<file path="config.mk">
export PLATFORM = asap7
export DESIGN_NAME = pe_flit_sink
export DESIGN_NICKNAME = d
export VERILOG_FILES = /design/src/rtl/connect_pkg.sv /design/src/rtl/pe_vc_fifo.sv /design/src/rtl/pe_flit_sink.sv
export SDC_FILE = /design/constraint.sdc
export NUM_CORES = 1
export LEC_CHECK = 0
export BUFFER_PORTS_ARGS = -buffer_cell BUFx2_ASAP7_75t_R
export CAP_MARGIN = 10
export CORE_MARGIN = 3
export CORE_UTILIZATION = 58
export CORNER = BC
export CTS_BUF_LIST = BUFx8_ASAP7_75t_R BUFx16f_ASAP7_75t_R
export DETAILED_ROUTE_END_ITERATION = 16
export PLACE_DENSITY = 0.86
export SLEW_MARGIN = 20
export SYNTH_ARGS = -nofsm -noshare
export SYNTH_HDL_FRONTEND = slang
export SYNTH_HIERARCHICAL = 1
export SYNTH_MINIMUM_KEEP_SIZE = 0
export SYNTH_SLANG_ARGS = --single-unit
</file>
<file path="constraint.sdc">
# times in ps, capacitances in fF
create_clock -name clk -period 388 [get_ports clk]
set_clock_uncertainty 10 [all_clocks]
set_input_delay 77.6 -clock clk [delete_from_list [all_inputs] [get_ports clk]]
set_output_delay 77.6 -clock clk [all_outputs]
set_load 2 [all_outputs]
</file>
<file path="src/rtl/connect_pkg.sv">
// connect_pkg: definitions shared by both ends of the PE <-> NoC credit link.
// Holds the default link sizing and helper functions that derive the flit
// layout. The sending PE and pe_flit_sink both use it, so the two ends always
// agree on where each field sits.
//
// Flit layout, MSB to LSB: {valid, tail, dest, vc, data}.
// Credit layout, MSB to LSB: {valid, vc}.
package connect_pkg;

    localparam int DEF_NUM_VCS    = 2;
    localparam int DEF_DEST_BITS  = 4;
    localparam int DEF_DATA_WIDTH = 32;
    localparam int DEF_BUF_DEPTH  = 8;

    // A single-VC link still carries a 1-bit vc field, so the layout does
    // not change shape with NUM_VCS.
    function automatic int vc_bits_f(input int num_vcs);
        return (num_vcs > 1) ? $clog2(num_vcs) : 1;
    endfunction

    function automatic int flit_w_f(input int dest_bits, input int vc_bits,
                                    input int data_width);
        return 2 + dest_bits + vc_bits + data_width;
    endfunction

    // Field offsets. The data field starts at bit 0.
    function automatic int vc_lsb_f(input int data_width);
        return data_width;
    endfunction

    function automatic int dest_lsb_f(input int vc_bits, input int data_width);
        return data_width + vc_bits;
    endfunction

    function automatic int tail_idx_f(input int dest_bits, input int vc_bits,
                                      input int data_width);
        return data_width + vc_bits + dest_bits;
    endfunction

    function automatic int valid_idx_f(input int dest_bits, input int vc_bits,
                                       input int data_width);
        return data_width + vc_bits + dest_bits + 1;
    endfunction

endpackage

</file>
<file path="src/rtl/pe_vc_fifo.sv">
// pe_vc_fifo: single-clock synchronous FIFO that holds one VC's flits.
// The pointers are one bit wider than the address. Equal pointers mean the
// FIFO is empty. Pointers that differ only in the extra MSB mean it is full.
// Reads are show-ahead: rd_data always shows the current head.
//
// Ports:
//   clk, rst_n : clock and asynchronous active-low reset (clears the pointers)
//   wr_en      : push wr_data. Ignored while full.
//   rd_en      : pop the head. Ignored while empty.
//   rd_data    : head entry, valid whenever !empty
//   full/empty : occupancy status
module pe_vc_fifo #(
    parameter int WIDTH = 33,
    parameter int DEPTH = 8      // power of 2, at least 2
) (
    input  logic             clk,
    input  logic             rst_n,
    input  logic             wr_en,
    input  logic [WIDTH-1:0] wr_data,
    input  logic             rd_en,
    output logic [WIDTH-1:0] rd_data,
    output logic             full,
    output logic             empty
);
    localparam int AW = $clog2(DEPTH);

    logic [WIDTH-1:0] mem [DEPTH];
    logic [AW:0]      wr_ptr, rd_ptr;
    logic             do_wr, do_rd;

    assign do_wr   = wr_en && !full;
    assign do_rd   = rd_en && !empty;
    assign empty   = (wr_ptr == rd_ptr);
    assign full    = (wr_ptr[AW] != rd_ptr[AW]) && (wr_ptr[AW-1:0] == rd_ptr[AW-1:0]);
    assign rd_data = mem[rd_ptr[AW-1:0]];

    // The storage array has no reset. Entries are only ever read after a write.
    always_ff @(posedge clk) begin
        if (do_wr) mem[wr_ptr[AW-1:0]] <= wr_data;
    end

    // Because DEPTH is a power of 2, the natural wrap of the pointers is
    // modulo 2*DEPTH.
    always_ff @(posedge clk or negedge rst_n) begin
        if (!rst_n) begin
            wr_ptr <= '0;
            rd_ptr <= '0;
        end else begin
            if (do_wr) wr_ptr <= wr_ptr + 1'b1;
            if (do_rd) rd_ptr <= rd_ptr + 1'b1;
        end
    end

endmodule

</file>
<file path="src/rtl/pe_flit_sink.sv">
// pe_flit_sink: receive-side endpoint of the credit-based PE <-> NoC link.
// Incoming flits go into a FIFO for their VC. A round-robin arbiter across
// the VCs presents one head flit to the local consumer over valid/ready.
// Every flit the consumer takes returns one credit upstream on the next
// cycle. Protocol errors set sticky flags. Receive counters count accepted
// flits and packets.
//
// Ports:
//   clk, rst_n        : clock and asynchronous active-low reset
//   flit_in           : {valid, tail, dest, vc, data} from the router
//   credit_out        : {valid, vc}, one pulse per consumed flit
//   deq_valid/ready   : consumer handshake
//   deq_data/vc/tail  : presented flit. Held stable while stalled.
//   err_overflow      : sticky. A flit arrived for a full VC.
//   err_misroute      : sticky. Wrong dest, or vc out of range.
//   rx_flit_cnt/pkt_cnt : flits and tail flits accepted (wrapping)
module pe_flit_sink
    import connect_pkg::*;
#(
    parameter int NUM_VCS    = DEF_NUM_VCS,
    parameter int VC_BITS    = vc_bits_f(NUM_VCS),
    parameter int DEST_BITS  = DEF_DEST_BITS,
    parameter int DATA_WIDTH = DEF_DATA_WIDTH,
    parameter int BUF_DEPTH  = DEF_BUF_DEPTH,
    parameter int MY_ID      = 10,
    parameter int FLIT_W     = flit_w_f(DEST_BITS, VC_BITS, DATA_WIDTH)
) (
    input  logic                  clk,
    input  logic                  rst_n,
    input  logic [FLIT_W-1:0]     flit_in,
    output logic [VC_BITS:0]      credit_out,
    output logic                  deq_valid,
    input  logic                  deq_ready,
    output logic [DATA_WIDTH-1:0] deq_data,
    output logic [VC_BITS-1:0]    deq_vc,
    output logic                  deq_tail,
    output logic                  err_overflow,
    output logic                  err_misroute,
    output logic [31:0]           rx_flit_cnt,
    output logic [31:0]           rx_pkt_cnt
);
    localparam int VC_LSB    = vc_lsb_f(DATA_WIDTH);
    localparam int DEST_LSB  = dest_lsb_f(VC_BITS, DATA_WIDTH);
    localparam int TAIL_IDX  = tail_idx_f(DEST_BITS, VC_BITS, DATA_WIDTH);
    localparam int VALID_IDX = valid_idx_f(DEST_BITS, VC_BITS, DATA_WIDTH);

    // Incoming flit fields
    logic                  in_vld, in_tail, vc_ok, bad_dest;
    logic [DEST_BITS-1:0]  in_dest;
    logic [VC_BITS-1:0]    in_vc;
    logic [DATA_WIDTH-1:0] in_data;

    assign in_vld   = flit_in[VALID_IDX];
    assign in_tail  = flit_in[TAIL_IDX];
    assign in_dest  = flit_in[DEST_LSB +: DEST_BITS];
    assign in_vc    = flit_in[VC_LSB +: VC_BITS];
    assign in_data  = flit_in[DATA_WIDTH-1:0];
    assign vc_ok    = (int'(in_vc) < NUM_VCS);
    assign bad_dest = (in_dest != DEST_BITS'(MY_ID));

    // Per-VC FIFO bank
    logic [NUM_VCS-1:0]             wr_en, rd_en, ovf_hit, fifo_full, fifo_empty;
    logic [NUM_VCS-1:0][DATA_WIDTH:0] fifo_rd;   // {tail, data}

    // Arbiter state
    logic                  hs, held;
    logic [VC_BITS-1:0]    rr_ptr, held_vc, scan_vc, sel_vc, rr_nxt;

    assign hs = deq_valid && deq_ready;

    for (genvar g = 0; g < NUM_VCS; g++) begin : g_vc
        // Fullness is checked before this cycle's pop. The sender had no
        // credit for this slot, so a same-cycle dequeue does not rescue the flit.
        assign wr_en[g]   = in_vld && (int'(in_vc) == g) && !fifo_full[g];
        assign ovf_hit[g] = in_vld && (int'(in_vc) == g) && fifo_full[g];
        assign rd_en[g]   = hs && (int'(sel_vc) == g);

        pe_vc_fifo #(
            .WIDTH (DATA_WIDTH + 1),
            .DEPTH (BUF_DEPTH)
        ) u_fifo (
            .clk     (clk),
            .rst_n   (rst_n),
            .wr_en   (wr_en[g]),
            .wr_data ({in_tail, in_data}),
            .rd_en   (rd_en[g]),
            .rd_data (fifo_rd[g]),
            .full    (fifo_full[g]),
            .empty   (fifo_empty[g])
        );
    end

    // Round-robin scan. The loop runs downward and each hit overwrites the
    // last, so the closest non-empty VC at or after rr_ptr wins. A stalled
    // presentation stays locked on held_vc until its handshake. That FIFO's
    // head cannot move in the meantime, because only a handshake pops it.
    always_comb begin
        scan_vc = rr_ptr;
        for (int i = NUM_VCS - 1; i >= 0; i--) begin
            if (!fifo_empty[(int'(rr_ptr) + i) % NUM_VCS])
                scan_vc = VC_BITS'((int'(rr_ptr) + i) % NUM_VCS);
        end
        sel_vc    = held ? held_vc : scan_vc;
        deq_valid = !fifo_empty[sel_vc];
        deq_vc    = sel_vc;
        deq_data  = fifo_rd[sel_vc][DATA_WIDTH-1:0];
        deq_tail  = fifo_rd[sel_vc][DATA_WIDTH];
        rr_nxt    = VC_BITS'((int'(sel_vc) + 1) % NUM_VCS);
    end

    always_ff @(posedge clk or negedge rst_n) begin
        if (!rst_n) begin
            rr_ptr       <= '0;
            held         <= 1'b0;
            held_vc      <= '0;
            credit_out   <= '0;
            err_overflow <= 1'b0;
            err_misroute <= 1'b0;
            rx_flit_cnt  <= '0;
            rx_pkt_cnt   <= '0;
        end else begin
            held    <= deq_valid && !deq_ready;
            held_vc <= sel_vc;
            if (hs) rr_ptr <= rr_nxt;
            // At most one handshake per cycle, so one credit register is enough.
            credit_out <= hs ? {1'b1, sel_vc} : '0;
            if (in_vld && (!vc_ok || bad_dest)) err_misroute <= 1'b1;
            if (|ovf_hit) err_overflow <= 1'b1;
            if (|wr_en) begin
                rx_flit_cnt <= rx_flit_cnt + 32'd1;
                if (in_tail) rx_pkt_cnt <= rx_pkt_cnt + 32'd1;
            end
        end
    end

endmodule
</file>
<file path="asap7_excerpts/config.mk">
# From asap7/config.mk (excerpt)
# A value set with ?= is a default, which the design's own settings replace.
export DONT_USE_CELLS          = *x1p*_ASAP7* *xp*_ASAP7*
export DONT_USE_CELLS          += SDF* ICG*
export PLACE_DENSITY ?= 0.60
export MIN_ROUTING_LAYER       ?= M2
export MIN_CLK_ROUTING_LAYER   ?= M4
export MAX_ROUTING_LAYER       ?= M7
</file>
<file path="asap7_excerpts/tech.lef">
# From asap7/lef/asap7_tech_1x_201209.lef (excerpt)
LAYER M1
  TYPE ROUTING ;
  DIRECTION VERTICAL ;
  PITCH 0.036 ;
  WIDTH 0.018 ;
END M1
LAYER M2
  TYPE ROUTING ;
  DIRECTION HORIZONTAL ;
  WIDTH 0.018 ;
  PITCH 0.045 0.036 ;
END M2
LAYER M3
  TYPE ROUTING ;
  DIRECTION VERTICAL ;
  PITCH 0.036 ;
  WIDTH 0.018 ;
END M3
LAYER M4
  TYPE ROUTING ;
  DIRECTION HORIZONTAL ;
  PITCH 0.048 ;
  WIDTH 0.024 ;
END M4
LAYER M5
  TYPE ROUTING ;
  DIRECTION VERTICAL ;
  PITCH 0.048 ;
  WIDTH 0.024 ;
END M5
LAYER M6
  TYPE ROUTING ;
  DIRECTION HORIZONTAL ;
  PITCH 0.064 ;
  WIDTH 0.032 ;
END M6
LAYER M7
  TYPE ROUTING ;
  DIRECTION VERTICAL ;
  PITCH 0.064 ;
  WIDTH 0.032 ;
  TYPE ROUTING ;
  DIRECTION VERTICAL ;
END M7
# From asap7/lef/asap7sc7p5t_28_R_1x_220121a.lef (excerpt)
SITE asap7sc7p5t
  CLASS CORE ;
  SIZE 0.054 BY 0.270 ;
END asap7sc7p5t
</file>
<file path="asap7_excerpts/setRC.tcl">
# From asap7/setRC.tcl (excerpt)
# kohm/um and fF/um, for estimates until the routed wires are extracted.
set_layer_rc -layer M2 -resistance 4.62311E-02 -capacitance 1.84542E-01
set_layer_rc -layer M3 -resistance 3.63251E-02 -capacitance 1.53955E-01
set_layer_rc -layer M4 -resistance 2.03083E-02 -capacitance 1.89434E-01
set_layer_rc -layer M5 -resistance 1.93005E-02 -capacitance 1.71593E-01
set_layer_rc -layer M6 -resistance 1.18619E-02 -capacitance 1.76146E-01
set_layer_rc -layer M7 -resistance 1.25311E-02 -capacitance 1.47030E-01
set_wire_rc -signal -resistance 3.23151E-02 -capacitance 1.73323E-01
set_wire_rc -clock -resistance 5.13971E-02 -capacitance 1.44549E-01
</file>
<file path="asap7_excerpts/cells.lib">
/* Excerpt of the cell library that the flow read, with its values unchanged. Cells: for some kinds
   of gate, the type with the most instances after synthesis of the first run. Some cells of the
   worst setup path after synthesis of the first run are included. Some of that path's arcs have
   their delay table, with only the index points near the path's slews and loads. Where several
   tables fit an arc's edges, the slowest sets its delay; tables that set no delay on this path are
   left out. Further tables are examples, with their first few index points only. All files have the
   units and conditions of the first. Other cells, attributes and tables are omitted. */
/* asap7/lib/NLDM/asap7sc7p5t_AO_RVT_FF_nldm_211120.lib.gz */
library (asap7sc7p5t_AO_RVT_FF_nldm_211120) {
  delay_model : table_lookup;
  capacitive_load_unit (1,ff);
  leakage_power_unit : "1pW";
  time_unit : "1ps";
  voltage_unit : "1V";
  nom_temperature : 0;
  nom_voltage : 0.77;
  operating_conditions (PVT_0P77V_0C) {
    process : 1;
    temperature : 0;
    voltage : 0.77;
  }
  lu_table_template (delay_template_7x7_x1) {
    variable_1 : input_net_transition;
    variable_2 : total_output_net_capacitance;
  }
  cell (AO21x1_ASAP7_75t_R) {
    area : 0.08748;
    leakage_power () {
      value : 82.0151;
    }
    pin (Y) {
      direction : output;
      function : "(A1 * A2) + (B)";
    }
    pin (A1) {
      direction : input;
      capacitance : 0.620008;
    }
    pin (A2) {
      direction : input;
      capacitance : 0.634173;
    }
    pin (B) {
      direction : input;
      capacitance : 0.634463;
    }
  }
  cell (AO22x1_ASAP7_75t_R) {
    area : 0.13122;
    pin (Y) {
      direction : output;
      function : "(A1 * A2) + (B1 * B2)";
      timing () {
        related_pin : "B1";
        timing_sense : positive_unate;
        timing_type : combinational;
        when : "(!A1 * A2 * B2)";
        cell_fall (delay_template_7x7_x1) {
          index_1 ("5, 10");
          index_2 ("0.72, 1.44");
          values ( \
            "17.9028, 20.2715", \
            "19.3033, 21.6672" \
          );
        }
      }
    }
    pin (A1) {
      direction : input;
      capacitance : 0.415121;
    }
    pin (A2) {
      direction : input;
      capacitance : 0.451093;
    }
    pin (B1) {
      direction : input;
      capacitance : 0.439486;
    }
    pin (B2) {
      direction : input;
      capacitance : 0.466129;
    }
  }
}
/* asap7/lib/NLDM/asap7sc7p5t_INVBUF_RVT_FF_nldm_220122.lib.gz */
library (asap7sc7p5t_INVBUF_RVT_FF_nldm_211120) {
  lu_table_template (delay_template_7x7_x1) {
    variable_1 : input_net_transition;
    variable_2 : total_output_net_capacitance;
  }
  cell (BUFx2_ASAP7_75t_R) {
    area : 0.0729;
    pin (Y) {
      direction : output;
      function : "A";
      timing () {
        related_pin : "A";
        timing_sense : positive_unate;
        timing_type : combinational;
        cell_fall (delay_template_7x7_x1) {
          index_1 ("5, 10");
          index_2 ("5.76, 11.52");
          values ( \
            "19.421, 26.363", \
            "21.0313, 27.9712" \
          );
        }
      }
    }
    pin (A) {
      direction : input;
      capacitance : 0.577042;
    }
  }
  cell (INVx1_ASAP7_75t_R) {
    area : 0.04374;
    leakage_power () {
      value : 32.6162;
    }
    pin (Y) {
      direction : output;
      function : "!A";
      timing () {
        related_pin : "A";
        timing_sense : negative_unate;
        timing_type : combinational;
        cell_fall (delay_template_7x7_x1) {
          index_1 ("20, 40");
          index_2 ("1.44, 2.88");
          values ( \
            "10.1602, 14.3589", \
            "13.0167, 18.6943" \
          );
        }
      }
    }
    pin (A) {
      direction : input;
      capacitance : 0.683716;
    }
  }
}
/* asap7/lib/NLDM/asap7sc7p5t_SIMPLE_RVT_FF_nldm_211120.lib.gz */
library (asap7sc7p5t_SIMPLE_RVT_FF_nldm_250407) {
  lu_table_template (delay_template_7x7) {
    variable_1 : input_net_transition;
    variable_2 : total_output_net_capacitance;
  }
  power_lut_template (power_template_7x7) {
    variable_1 : input_transition_time;
    variable_2 : total_output_net_capacitance;
  }
  cell (AND2x2_ASAP7_75t_R) {
    area : 0.08748;
    pin (Y) {
      direction : output;
      function : "(A * B)";
      timing () {
        related_pin : "B";
        timing_sense : positive_unate;
        timing_type : combinational;
        cell_rise (delay_template_7x7) {
          index_1 ("20, 40, 80");
          index_2 ("1.44, 2.88");
          values ( \
            "18.674, 21.1732", \
            "22.2, 24.7497", \
            "26.787, 29.3834" \
          );
        }
      }
    }
    pin (A) {
      direction : input;
      capacitance : 0.565527;
    }
    pin (B) {
      direction : input;
      capacitance : 0.577011;
    }
  }
  cell (AND3x1_ASAP7_75t_R) {
    area : 0.08748;
    cell_leakage_power : 64.4823;
    leakage_power () {
      value : 64.4823;
    }
    pin (Y) {
      direction : output;
      function : "(A * B * C)";
      internal_power () {
        related_pin : "C";
        rise_power (power_template_7x7) {
          index_1 ("5, 10");
          index_2 ("0.72, 1.44");
          values ( \
            "0.362125, 0.371959", \
            "0.351447, 0.361175" \
          );
        }
      }
    }
    pin (A) {
      direction : input;
      capacitance : 0.653322;
    }
    pin (B) {
      direction : input;
      capacitance : 0.612447;
    }
    pin (C) {
      direction : input;
      capacitance : 0.645417;
    }
  }
  cell (OR4x1_ASAP7_75t_R) {
    area : 0.10206;
    pin (Y) {
      direction : output;
      function : "(A) + (B) + (C) + (D)";
      timing () {
        related_pin : "D";
        timing_sense : positive_unate;
        timing_type : combinational;
        cell_fall (delay_template_7x7) {
          index_1 ("5, 10, 20");
          index_2 ("1.44, 2.88, 5.76, 11.52");
          values ( \
            "28.3551, 33.0621, 40.9857, 55.1036", \
            "29.148, 33.85, 41.7729, 55.8902", \
            "30.6621, 35.3639, 43.2724, 57.4055" \
          );
        }
      }
    }
    pin (A) {
      direction : input;
      capacitance : 0.65693;
    }
    pin (B) {
      direction : input;
      capacitance : 0.613645;
    }
    pin (C) {
      direction : input;
      capacitance : 0.612334;
    }
    pin (D) {
      direction : input;
      capacitance : 0.630443;
    }
  }
  cell (XOR2x2_ASAP7_75t_R) {
    area : 0.16038;
    pin (Y) {
      direction : output;
      function : "(A * !B) + (!A * B)";
      timing () {
        related_pin : "A";
        timing_sense : positive_unate;
        timing_type : combinational;
        when : "!B";
        cell_fall (delay_template_7x7) {
          index_1 ("5, 10");
          index_2 ("1.44, 2.88");
          values ( \
            "18.7489, 21.3266", \
            "20.2846, 22.86" \
          );
        }
      }
    }
    pin (A) {
      direction : input;
      capacitance : 0.995826;
    }
    pin (B) {
      direction : input;
      capacitance : 1.08174;
    }
  }
}
/* asap7/lib/NLDM/asap7sc7p5t_SEQ_RVT_FF_nldm_220123.lib */
library (asap7sc7p5t_SEQ_RVT_FF_nldm_220123) {
  lu_table_template (delay_template_7x7) {
    variable_1 : input_net_transition;
    variable_2 : total_output_net_capacitance;
  }
  power_lut_template (passive_power_template_7x1) {
    variable_1 : input_transition_time;
  }
  cell (DFFASRHQNx1_ASAP7_75t_R) {
    area : 0.37908;
    pin (QN) {
      direction : output;
      function : "IQN";
      timing () {
        related_pin : "CLK";
        timing_sense : non_unate;
        timing_type : rising_edge;
        cell_fall (delay_template_7x7) {
          index_1 ("5, 10");
          index_2 ("0.72, 1.44");
          values ( \
            "36.5224, 40.4407", \
            "38.0546, 41.9779" \
          );
        }
      }
    }
    pin (CLK) {
      direction : input;
      capacitance : 0.503152;
    }
    pin (D) {
      direction : input;
      capacitance : 0.623429;
    }
    pin (RESETN) {
      direction : input;
      capacitance : 0.802909;
    }
    pin (SETN) {
      direction : input;
      capacitance : 1.16446;
    }
    ff (IQN,IQNN) {
      clear : "!SETN";
      clocked_on : "CLK";
      next_state : "!D";
      preset : "!RESETN";
    }
  }
  cell (DFFHQNx1_ASAP7_75t_R) {
    area : 0.2916;
    leakage_power () {
      value : 150.698;
    }
    pin (QN) {
      direction : output;
      function : "IQN";
    }
    pin (CLK) {
      direction : input;
      capacitance : 0.52201;
      internal_power () {
        when : "(!D * !QN)";
        fall_power (passive_power_template_7x1) {
          index_1 ("5, 10, 20");
          values ( \
            "0.729938, 0.724046, 0.718802" \
          );
        }
      }
    }
    pin (D) {
      direction : input;
      capacitance : 0.62135;
    }
    ff (IQN,IQNN) {
      clocked_on : "CLK";
      next_state : "!D";
    }
  }
}
</file>
* Cells and area after synthesis of the first run, for the excerpt's cell types *
cells by type
  cell type         number  total area (sq um)
  INVx1             621     27.163
  DFFHQNx1          528     153.965
  AND3x1            478     41.815
  AO21x1            369     32.280
  BUFx2             214     15.601
  DFFASRHQNx1       87      32.980
  AND2x2            45      3.937
  OR4x1             27      2.756
  XOR2x2            9       1.443
  AO22x1            1       0.131
  other types (26)  1299    138.335
  total             3678    450.405

* Worst setup path after synthesis of the first run, arc by arc *
No wires, ideal clock.

start of the path
  kind = register to output
  launch clock arrival = 0.0 ps

arcs
  cell type    arc      edge in and out  input transition (ps)  load (fF)  cell delay (ps)
  DFFASRHQNx1  CLK->QN  rise->fall       0.0                    1.33       38.3
  BUFx6f       A->Y     fall->fall       18.3                   6.35       17.8
  XOR2x2       A->Y     fall->fall       9.1                    1.26       19.7
  OR4x1        D->Y     fall->fall       8.1                    3.61       35.6
  INVx1        A->Y     fall->rise       24.1                   2.81       17.0
  INVx1        A->Y     rise->fall       22.0                   1.68       11.2
  AO21x1       B->Y     fall->fall       13.6                   0.43       16.0
  AO22x1       B1->Y    fall->fall       6.3                    0.58       17.8
  BUFx2        A->Y     fall->fall       7.5                    5.95       20.5
  INVx1        A->Y     fall->rise       17.7                   1.22       10.1
  BUFx2        A->Y     rise->rise       12.2                   6.24       22.0
  BUFx2        A->Y     rise->rise       21.4                   8.48       27.4
  AND2x2       B->Y     rise->rise       28.1                   0.63       18.7
  AO21x1       B->Y     rise->rise       6.6                    2.00       14.5

at the end point
  data arrival time = 286.5 ps
  required time = 300.4 ps
  setup slack = 13.9 ps

==> results of run 1 <==
## cell families after synthesis
kind of cell    count (synthesis)  share of synthesized area, %
compound gates               1049                          23.6
other cells                     3                        0.0291
buf+inv                       949                          12.5
simple gates                  983                          19.5
flops                         615                          41.5
xor+xnor                       79                          2.83
## power by group
| part | switching (mW) | total (mW) | internal (mW) |
|---|---|---|---|
| registers | 0.649 | 4.95 | 4.30 |
| logic | 3.55 | 7.31 | 3.76 |
| clock network | 0.868 | 1.74 | 0.876 |
## per-stage QoR
stage	setup WS [ps]	util (%)	hold slack, ps	std cells
4_1_cts	-25.3	61.3	6.31	3980
6_report	-149	61.7	8.03	3996
3_5_place_dp	21.4	58.7	32.6	3895
3_3_place_gp	23.9	58.7	32.1	3895
5_1_grt	-129	61.7	2.80	3996
2_1_floorplan	13.9	-	29.7	3762
## placed cells by master (no fill, tap or decap), drive strengths merged, types with 2 or more instances in the layout
cell type | Yosys | final
XNOR2 | 70 | 70
OR4 | 30 | 30
TIEHI | 3 | 87
OR3 | 92 | 92
NOR2 | 87 | 87
INV | 621 | 637
OA21 | 69 | 69
XOR2 | 9 | 9
AOI21 | 73 | 73
OR5 | 11 | 11
DFFHQN | 528 | 528
OA211 | 198 | 198
OAI21 | 5 | 5
OR2 | 3 | 3
NAND2 | 215 | 215
AND4 | 17 | 17
AND5 | 2 | 2
AND3 | 478 | 478
AO21 | 698 | 698
NOR3 | 2 | 2
BUF | 328 | 289
AO211 | 2 | 2
AND2 | 46 | 46
AOI211 | 2 | 2
DFFASRHQN | 87 | 87
## layer usage
layer | up-vias | routed length [microns] | share of wire, % | GRT usage, %
M7 | - | 0 | 0 | 0
M6 | 0 | 7 | 0.061 | 0
M5 | 6 | 368 | 3.2 | 2.19
M4 | 341 | 2110 | 18 | 3.29
M3 | 3355 | 5650 | 49 | 23.7
M2 | 17486 | 3420 | 30 | 25.5
M1 | 12042 | - | - | -
## what timing repair did
item,in CTS,in global routing
setup buffers,15,8
endpoints found under the setup margin,35,35
gates resized for setup,90,37
gates cloned,12,6
pin swaps,22,17
hold buffers,2,0
endpoints found under the hold margin,19,0
## worst max-delay path: stages (launching register included)
cell and delay [ps]:
DFFASRHQNx1_ASAP7_75t_R 49, BUFx6f_ASAP7_75t_R 18, BUFx3_ASAP7_75t_R 17, BUFx16f_ASAP7_75t_R 21, OA211x2_ASAP7_75t_R 93, OR3x1_ASAP7_75t_R 22, OA21x2_ASAP7_75t_R 15, AO21x1_ASAP7_75t_R 17
BUFx3_ASAP7_75t_R 15
## how the worst min path moves through the flow
stage	startpoint	to	slack [ps]	cells past startpoint
4_1_cts	flit_in[38]	err_misroute	6	2
3_3_place_gp	rr_ptr	rr_ptr	32	1
5_1_grt	flit_in[38]	err_misroute	3	2
6_report	flit_in[38]	err_misroute	8	2
2_1_floorplan	rr_ptr	rr_ptr	30	1
3_5_place_dp	rr_ptr	rr_ptr	33	1
## final cells by class
class | instances | area, sq um
fillers | 3763 | 293
clock buffers | 39 | 11.6
clock inverters | 17 | 1.47
tie cells | 87 | 3.81
multi-input cells | 2111 | 208
flip-flops and latches | 615 | 187
well taps | 256 | 7.46
inverters | 621 | 27.5
repair buffers | 250 | 25.9
## synth_stat cells, types with 51 or more instances
master	n
AND3x1_ASAP7_75t_R	478
AO21x1_ASAP7_75t_R	369
AO21x2_ASAP7_75t_R	329
AOI21x1_ASAP7_75t_R	73
BUFx2_ASAP7_75t_R	214
BUFx6f_ASAP7_75t_R	51
DFFASRHQNx1_ASAP7_75t_R	87
DFFHQNx1_ASAP7_75t_R	528
INVx1_ASAP7_75t_R	621
NAND2x1_ASAP7_75t_R	203
NOR2x1_ASAP7_75t_R	87
OA211x2_ASAP7_75t_R	198
OA21x2_ASAP7_75t_R	69
OR3x1_ASAP7_75t_R	92
XNOR2x2_ASAP7_75t_R	64
## registers in the layout (all words and copies together), names as in the netlist
| register | flops |
|---|---|
| rx_flit_cnt | 32 |
| rr_ptr | 1 |
| g_vc.u_fifo/rd_ptr | 8 |
| held_vc | 1 |
| rx_pkt_cnt | 32 |
| held | 1 |
| err_overflow | 1 |
| err_misroute | 1 |
| g_vc.u_fifo/mem | 528 |
| g_vc.u_fifo/wr_ptr | 8 |
| credit_out | 2 |
==> qor.yml, run 1 <==
outcome: "finished, violations left"
failed_checks: "slew limit, setup timing"
drt_first_iter_violations: 1049
synth_area_sq_um: 450
setup-tns-final_ps: -3508
globalRouteOverflowTotal: 0
min_period_ps: 537
routabilityCongestion: 0.565
die_h_microns: 33.9
ys_warn_count: 34
drt-pass1-iter-count: 4
detailroute.via_count: 33230
slew_viol_final: 12
totalWireLength_microns: 11600
worst_r2r_endpoint: "g_vc[1].u_fifo/mem[5][6]"
postSynth.asyncResetShare_pct: 14.1
design.final.nets: 3758
worst_setup_path_end_kind: "primary output"
grt_first_pass_wirelength_microns: 16500
clock.fmax_ghz: 1.86
initial_core_util_pct: 58.8
final_cell_area_sq_um: 473
clk-insertion-delay-late_ps: 84
ir_worst_vdd_mv: 13.4
p_per_area_nw_per_um2: 29600
worstMarginPinSlew_ps: 324
netlist.area_leader.share_pct: 34.2
worstPathArrival_ps: 449
fin_crit_sh_pct: 138
flow.area_growth_from_synthesis_pct: 4.97
row_count: 102
worstPathMaxFanout: 87
register_to_register_path_setup_slack_ps: 10
routed_antenna_nets: 0
cts_buffer_count: 30
num_antenna_cells: 0
power_leakage_nw: 287
yosys.cell_types.count: 36
ys_top_cells_by_area: "DFFHQNx1_ASAP7_75t_R 34%, AND3x1_ASAP7_75t_R 9.3%, AO21x2_ASAP7_75t_R 7.5%, DFFASRHQNx1_ASAP7_75t_R 7.3%, AO21x1_ASAP7_75t_R 7.2%"
final.setup.worst_slack_ps: -149
max_cap_violations: 0
cts_tree: "done"
post_synth.cell_area_avg_sq_um: 0.122
port-buffer-count: 144
worst_hold_path_type: "input pin to flop"
hpwl_microns: 6340
post_drt_wl_per_cell_microns: 2.89
synthesis.instances: 3678
drc: 0
max-clock-path-buffers: 3
synth_top_area_cell: "DFFHQNx1_ASAP7_75t_R"
core-area_sq_um: 766
ys_ff_latch: 615
avgViaCountPerCell: 8.32
worst_setup_path_endpoint: "deq_data[10]"
die_width_microns: 33.9
clkSinkCount: 615
layout-drive-gt1-share_pct: 28.2
worstReg2RegStart: "g_vc[1].u_fifo/rd_ptr[0]"
yosys_most_used_dff: "DFFHQNx1_ASAP7_75t_R"
dpl-instance-area_sq_um: 450
cts.root.buffer_cell: "BUFx8_ASAP7_75t_R"
synth.yosys.seq_area_share_pct: 41.5
slew-limit-headroom_pct: -1.18
startpoint: "g_vc[0].u_fifo/rd_ptr[1]"
p_total_mw: 14.0
hold_viol: 0
clk_pin_slew_worst_paths_ps: 18
timing.reg2reg.worst_path_depth: 8
crit_required_ps: 300
cts-htree-levels: 1
io_pins: 145
grt.total_usage_pct: 11.3
setup_repair_after_global_routing_missed_its_margin: "true"
die_outline_area_sq_um: 1150
grt_max_degree: 116
grt_pass1_vias: 28519
timing_worst_setup_path_type: "flop to primary output"
timing.critical_path.from_type: "flop"
setup-violations-final: 34
(Power assumes the default switching activity.)
==> run 2: changes to the inputs <==
--- a/config.mk
+++ b/config.mk
@@ -5,6 +5,7 @@
 export SDC_FILE = /design/constraint.sdc
 export NUM_CORES = 1
 export LEC_CHECK = 0
+export ABC_CLOCK_PERIOD_IN_PS = 388
 export BUFFER_PORTS_ARGS = -buffer_cell BUFx2_ASAP7_75t_R
 export CAP_MARGIN = 10
 export CORE_MARGIN = 3
@@ -12,7 +13,8 @@
 export CORNER = BC
 export CTS_BUF_LIST = BUFx8_ASAP7_75t_R BUFx16f_ASAP7_75t_R
 export DETAILED_ROUTE_END_ITERATION = 16
-export PLACE_DENSITY = 0.86
+export PLACE_DENSITY = 0.8
+export SETUP_SLACK_MARGIN = 2.0
 export SLEW_MARGIN = 20
 export SYNTH_ARGS = -nofsm -noshare
 export SYNTH_HDL_FRONTEND = slang
==> run 2 against run 1 <==
Compared with the run above: the flow finishes with violations (setup timing); setup slack improved by 99 ps; fmax increased by 23%; sequential power about the same; sequential share of layout area decreased by 0.10 points; hold slack got worse by 7.3 ps; cell area increased by 0.26%; total power decreased by 0.21%; critical path depth increased by 3; non-clock buffer count increased by 20; critical path type unchanged; largest power group unchanged.
==> qor.yml, run 2 (same netlist as run 1, synthesis figures left out) <==
pwr-share-seq_pct: 35.4  # about the same
max_cap_violations: 0  # unchanged
routabilityCongestion: 0.597  # +5.6%
totalWireLength_microns: 11600  # +0.55%
worstPathArrival_ps: 350  # -99 ps
die_width_microns: 33.9  # unchanged
ir_worst_vdd_mv: 11.2  # -17%
die_outline_area_sq_um: 1150  # unchanged
cts.root.buffer_cell: "BUFx8_ASAP7_75t_R"
clkSinkCount: 615  # unchanged
power.clock.fraction_pct: 12.2  # -0.2 points
min_period_ps: 438  # -98.9 ps
cp_cell_sequence: "BUFx3 > XOR2x2 > OR4x2 > INVx2 > OA21x2 > AO22x2 > INVx4 > BUFx4f > AND2x4 > AO21x1 > BUFx2"
hold_viol: 0  # unchanged
timing_worst_setup_path_type: "flop to primary output"
clk_pin_slew_worst_paths_ps: 22  # +4 ps
setup-violations-final: 35  # +2.9%
worst_setup_path_end_kind: "primary output"
timing.critical_path.from_type: "flop"
slew-limit-headroom_pct: 27.5  # +29 points
layout.cells.most_common: "INVx1_ASAP7_75t_R"
worstPathMaxFanout: 6  # -93%
final-instance-count-excl-fill: 4017  # +0.53%
use_m2_pct: 26.5  # +1.1 points
routed_antenna_nets: 0  # unchanged
p_total_mw: 14.0  # -0.21%
max-clock-path-buffers: 3  # unchanged
placed_cells_incl_taps: 3908  # +0.33%
row_count: 102  # unchanged
switchingPower_mw: 5.07  # +0.16%
final.setup.worst_slack_ps: -49.6  # +98.9 ps
cts-htree-levels: 1  # unchanged
fin_crit_sh_pct: 113  # -25 points
worst_hold_path_type: "input pin to asynchronous set/reset pin"
crit_path_top_delay_cell: "DFFASRHQNx1_ASAP7_75t_R"
global_route.peak_usage_layer: "M2"
grt_pass1_vias: 27819  # -2.5%
setup_repair_after_global_routing_missed_its_margin: "true"
num_antenna_cells: 0  # unchanged
hpwl_microns: 6710  # +5.8%
gr-usage-m3_pct: 23.1  # -0.63 points
globalRouteOverflowTotal: 0  # unchanged
port-buffer-count: 144  # unchanged
grt_max_degree: 89  # -23%
avgViaCountPerCell: 8.29  # -0.33%
core-area_sq_um: 766  # unchanged
cts_tree: "done"
crit_required_ps: 300  # about the same
grt.total_usage_pct: 11.3  # +0.041 points
hold_ws_ps: 0.720  # -7.31 ps
clock.fmax_ghz: 2.29  # +23%
layout-drive-gt1-share_pct: 28.6  # +0.40 points
fillers: 3958  # +5.2%
drc: 0  # unchanged
clk-insertion-delay-late_ps: 83  # about the same
worstMarginPinSlew_ps: 232  # -91.8 ps
largest_register_ff_count: 528  # unchanged
detailroute.via_count: 33295  # +0.20%
sequential_cell_area_sq_um: 187  # unchanged
p_per_area_nw_per_um2: 29500  # -0.47%
internal_pwr_total_mw: 8.90  # -0.42%
drt-pass1-iter-count: 4  # unchanged
grt_first_pass_wirelength_microns: 16500  # about the same
io_pins: 145  # unchanged
die_h_microns: 33.9  # unchanged
mostFrequentLayoutCells: "617 x INVx1_ASAP7_75t_R, 528 x DFFHQNx1_ASAP7_75t_R, 478 x AND3x1_ASAP7_75t_R, 369 x AO21x1_ASAP7_75t_R, 329 x AO21x2_ASAP7_75t_R"
cts_buffer_count: 31  # +3.3%
power_leakage_nw: 288  # +0.30%
slew_viol_final: 0  # -12
post_drt_wl_per_cell_microns: 2.89  # about the same
max_stage_delay_ps: 46  # -47 ps
failed_checks: "setup timing"
comb_power_share_pct: 52.5  # +0.3 points
flow.area_growth_from_synthesis_pct: 5.24
drt_first_iter_violations: 1009  # -3.8%
power.share.switching_pct: 36.3  # +0.13 points
design.final.nets: 3779  # +0.56%
groute.layer.m4.usage_pct: 3.37  # +0.076 points
multiInputGateArea_sq_um: 208  # +0.18%
outcome: "finished, violations left"
initial_core_util_pct: 58.8  # unchanged
[run 2: metrics by stage]
stage	instance area (sq um)	setup slack (ps)	TNS [ps]	util, %
final	474	-49.6	-1441	61.9
after global routing	474	-54.3	-1715	61.9
after CTS	471	-32.8	-985	61.5
after detailed placement	451	-12.5	-196	58.9
after global placement	451	-13.1	-231	58.9
after floorplan	454	13.9	0	-
[run 2: final timing paths]
| kind | end | cells after the start | slack [ps] | from |
|---|---|---|---|---|
| worst max-delay path | deq_data[8] | 11 | -50 | g_vc[1].u_fifo/rd_ptr[0] |
| worst min-delay path | rx_flit_cnt[9] | 1 | 0.7 | rst_n |
| worst max register to register | g_vc[1].u_fifo/mem[3][6] | 8 | 36 | g_vc[1].u_fifo/rd_ptr[0] |
| worst min register to register | rr_ptr | 1 | 35 | rr_ptr |
| max in group asynchronous | credit_out[0] | 2 | 274 | rst_n |
| min in group clk | held | 3 | 4 | deq_ready |
[run 2: power by group through the flow]
stage	Clock [mW]	Sequential (mW)	Combinational, mW
3_3_place_gp	0	5.02	6.64
6_report	1.70	4.94	7.33
5_1_grt	1.75	4.99	7.58
3_5_place_dp	0	5.03	6.67
2_1_floorplan	0	4.97	5.92
4_1_cts	1.69	4.94	7.14
[run 2: repair_timing]
item,4_1_cts,5_1_grt
hold endpoints to repair,1,0
hold buffers,1,0
setup buffers,21,8
gates cloned,15,6
endpoints found under the setup margin,35,35
gates resized for setup,99,13
pin swaps,24,16
[run 2: metal layers]
| layer | up-vias | routed length (microns) |
|---|---|---|
| M1 | 12086 | - |
| M2 | 17799 | 3790 |
| M3 | 3130 | 5560 |
| M4 | 264 | 1970 |
| M5 | 14 | 271 |
| M6 | 2 | 29 |
| M7 | - | 0 |
[run 2: worst max-delay path, delay by kind of cell (launching register included)]
kind | cells | cell delay, ps
and+or+nand+nor | 2 | 52
AOI/OAI and AO/OA | 3 | 56
buffers and inverters | 5 | 81
DFF | 1 | 46
xor gates and xnor gates | 1 | 19
[run 2: layout make-up]
class / instances / area share (%)
multi-input combinational: 2111 / 44.0
sequential: 615 / 39.4
timing repair buffer: 270 / 5.80
inverter: 621 / 5.80
clock buffer: 36 / 2.28
tap: 256 / 1.57
tie: 87 / 0.803
clock inverter: 21 / 0.326
==> run 3: changes to the inputs <==
--- a/config.mk
+++ b/config.mk
@@ -9,11 +9,11 @@
 export BUFFER_PORTS_ARGS = -buffer_cell BUFx2_ASAP7_75t_R
 export CAP_MARGIN = 10
 export CORE_MARGIN = 3
-export CORE_UTILIZATION = 58
+export CORE_UTILIZATION = 45
 export CORNER = BC
 export CTS_BUF_LIST = BUFx8_ASAP7_75t_R BUFx16f_ASAP7_75t_R
 export DETAILED_ROUTE_END_ITERATION = 16
-export PLACE_DENSITY = 0.8
+export PLACE_DENSITY = 0.65
 export SETUP_SLACK_MARGIN = 2.0
 export SLEW_MARGIN = 20
 export SYNTH_ARGS = -nofsm -noshare
==> run 3 against run 2 <==
Compared with the run above: the flow still finishes with violations (setup timing); clock power hardly changed; total power is 1.1% higher; global-route usage is 1.7 points lower; clock-buffer cell count is 1 lower; sequential power hardly changed; cell area is 0.96% higher; register-to-register slack worse by 3 ps; critical path type unchanged; critical endpoint is now deq_data[10]; largest power group unchanged.
==> qor.yml, run 3 (same netlist as run 1, synthesis figures left out) <==
outcome: "finished, violations left"
failed_checks: "setup timing"
clk-insertion-delay-late_ps: 84  # about the same
final_cell_area_sq_um: 479  # +0.96%
cts_buffer_count: 31  # unchanged
worstMarginPinSlew_ps: 176  # -56.4 ps
hold_viol: 0  # unchanged
clock.fmax_ghz: 2.37  # +3.5%
io_pins: 145  # unchanged
row_count: 116  # +14%
drt_first_iter_violations: 873  # -13%
hold_ws_ps: 4.67  # +3.95 ps
max_stage_delay_ps: 50  # +5 ps
largest_register_ff_count: 528  # unchanged
max_cap_violations: 0  # unchanged
dpl-instance-area_sq_um: 453  # +0.51%
grt_first_pass_wirelength_microns: 17200  # +3.9%
num_antenna_cells: 0  # unchanged
mostFrequentLayoutCells: "620 x INVx1_ASAP7_75t_R, 528 x DFFHQNx1_ASAP7_75t_R, 478 x AND3x1_ASAP7_75t_R, 369 x AO21x1_ASAP7_75t_R, 329 x AO21x2_ASAP7_75t_R"
final.setup.worst_slack_ps: -34.8  # +14.8 ps
layout-drive-gt1-share_pct: 28.8  # +0.20 points
flow.area_growth_from_synthesis_pct: 6.25
clk_pin_slew_worst_paths_ps: 22  # about the same
multiInputGateArea_sq_um: 208  # -0.27%
layout.cells.most_common: "INVx1_ASAP7_75t_R"
core-area_sq_um: 989  # +29%
cts.root.buffer_cell: "BUFx8_ASAP7_75t_R"
crit_path_top_delay_cell: "DFFASRHQNx1_ASAP7_75t_R"
min_period_ps: 423  # -14.8 ps
die_outline_area_sq_um: 1420  # +24%
setup_repair_after_global_routing_missed_its_margin: "true"
grt_max_degree: 113  # +27%
timing.critical_path.from_type: "flop"
p_per_area_nw_per_um2: 29500  # +0.16%
cts-htree-levels: 1  # unchanged
grt_pass1_vias: 27775  # -0.16%
cts_tree: "done"
drc: 0  # unchanged
die_h_microns: 37.6  # +11%
ir_worst_vdd_mv: 10.3  # -8.0%
design.final.nets: 3798  # +0.50%
setup-tns-final_ps: -1056  # +386 ps
worst_hold_path_type: "input pin to flop"
sequential_cell_area_sq_um: 187  # unchanged
crit_required_ps: 300  # about the same
fin_crit_sh_pct: 109  # -3.8 points
max-clock-path-buffers: 3  # unchanged
totalWireLength_microns: 12300  # +6.1%
cp_cell_sequence: "XOR2x2 > OR4x2 > INVx2 > INVx2 > AO21x1 > AO22x2 > INVx2 > BUFx6f > BUFx12f > AND2x2 > AO21x1 > BUFx3"
setup-violations-final: 35  # unchanged
port-buffer-count: 144  # unchanged
hpwl_microns: 7160  # +6.7%
slew-limit-headroom_pct: 45.1  # +18 points
worstPathMaxFanout: 11  # +5
worst_setup_path_end_kind: "primary output"
drt-pass1-iter-count: 4  # unchanged
worstPathArrival_ps: 335  # -15 ps
post_drt_wl_per_cell_microns: 3.03  # +4.7%
avgViaCountPerCell: 8.08  # -2.6%
detailroute.via_count: 32881  # -1.2%
globalRouteOverflowTotal: 0  # unchanged
timing_worst_setup_path_type: "flop to primary output"
fillers: 5054  # +28%
routabilityCongestion: 0.566  # -5.1%
cp_common_cell: "INVx2_ASAP7_75t_R"
die_width_microns: 37.6  # +11%
power_leakage_nw: 292  # +1.5%
grt.total_usage_pct: 9.59  # -1.7 points
slew_viol_final: 0  # unchanged
routed_antenna_nets: 0  # unchanged
clkSinkCount: 615  # unchanged
initial_core_util_pct: 45.5  # -13 points
[run 3: changes by cell type in the layout (fill, tap and decap cells not counted), moves of 5 or more]
| cell | previous run | this run |
|---|---|---|
| AND2x4_ASAP7_75t_R | 22 | 16 |
| BUFx12f_ASAP7_75t_R | 9 | 16 |
| AND2x2_ASAP7_75t_R | 24 | 30 |
| BUFx3_ASAP7_75t_R | 90 | 120 |
| BUFx2_ASAP7_75t_R | 131 | 112 |
| BUFx6f_ASAP7_75t_R | 16 | 21 |
| INVx3_ASAP7_75t_R | 9 | 1 |
[run 3: metal layers]
metal | wire, microns | track usage [%]
M2 | 4580 | 22.6
M3 | 5780 | 19.2
M4 | 1670 | 3.40
M5 | 282 | 1.35
M6 | 13 | 0
M7 | 0 | 0
[run 3: stage by stage]
step	setup WS (ps)	std cells	util, %	total power [mW]
4_1_cts	-29.0	4052	47.9	13.9
3_3_place_gp	10.9	3959	45.8	11.7
2_1_floorplan	13.9	3762	-	10.9
3_5_place_dp	9.60	3959	45.8	11.7
5_1_grt	-43.4	4071	48.4	14.5
6_report	-34.8	4071	48.4	14.1
[run 3: repair_timing]
item | in CTS | in global routing
hold buffers | 2 | 1
endpoints found under the setup margin | 35 | 35
cloned | 12 | 9
endpoints found under the hold margin | 3 | 4
resized for setup | 106 | 49
setup buffers | 22 | 8
pin swaps | 20 | 12
[run 3: final cells by class]
| cell class | instances | share of cell area (%) |
|---|---|---|
| clock inverters | 22 | 0.509 |
| repair buffers | 289 | 6.50 |
| flip-flops and latches | 615 | 39.1 |
| well taps | 291 | 1.77 |
| tie cells | 87 | 0.795 |
| inverters | 621 | 5.72 |
| clock buffers | 35 | 2.19 |
| multi-input cells | 2111 | 43.4 |
[run 3: final timing paths]
check / from / to / slack (ps) / depth (start not counted)
min reg2reg: g_vc[1].u_fifo/mem[7][4] / g_vc[1].u_fifo/mem[7][4] / 35 / 2
max in group asynchronous: rst_n / g_vc[0].u_fifo/wr_ptr[0] / 261 / 3
min: deq_ready / held / 5 / 3
max: g_vc[0].u_fifo/rd_ptr[1] / deq_data[10] / -35 / 12
min in group asynchronous: rst_n / rx_flit_cnt[2] / 11 / 2
max reg2reg: g_vc[0].u_fifo/wr_ptr[3] / g_vc[0].u_fifo/mem[2][14] / 33 / 8
[run 3: worst max-delay path: cells and delay by family, from the launching register on]
kind | cells | cell delay (ps)
xor gates and xnor gates | 1 | 25
DFF | 1 | 50
and+or+nand+nor | 2 | 49
AOI/OAI and AO/OA | 3 | 49
buffers and inverters | 6 | 69
[run 3: where the power goes]
part	total [mW]	leakage [nW]	internal, mW	switching (mW)
Sequential	4.93	93.7	4.30	0.630
Combinational	7.48	186	3.89	3.60
Clock	1.71	11.9	0.814	0.900
Total	14.1	292	9.00	5.13
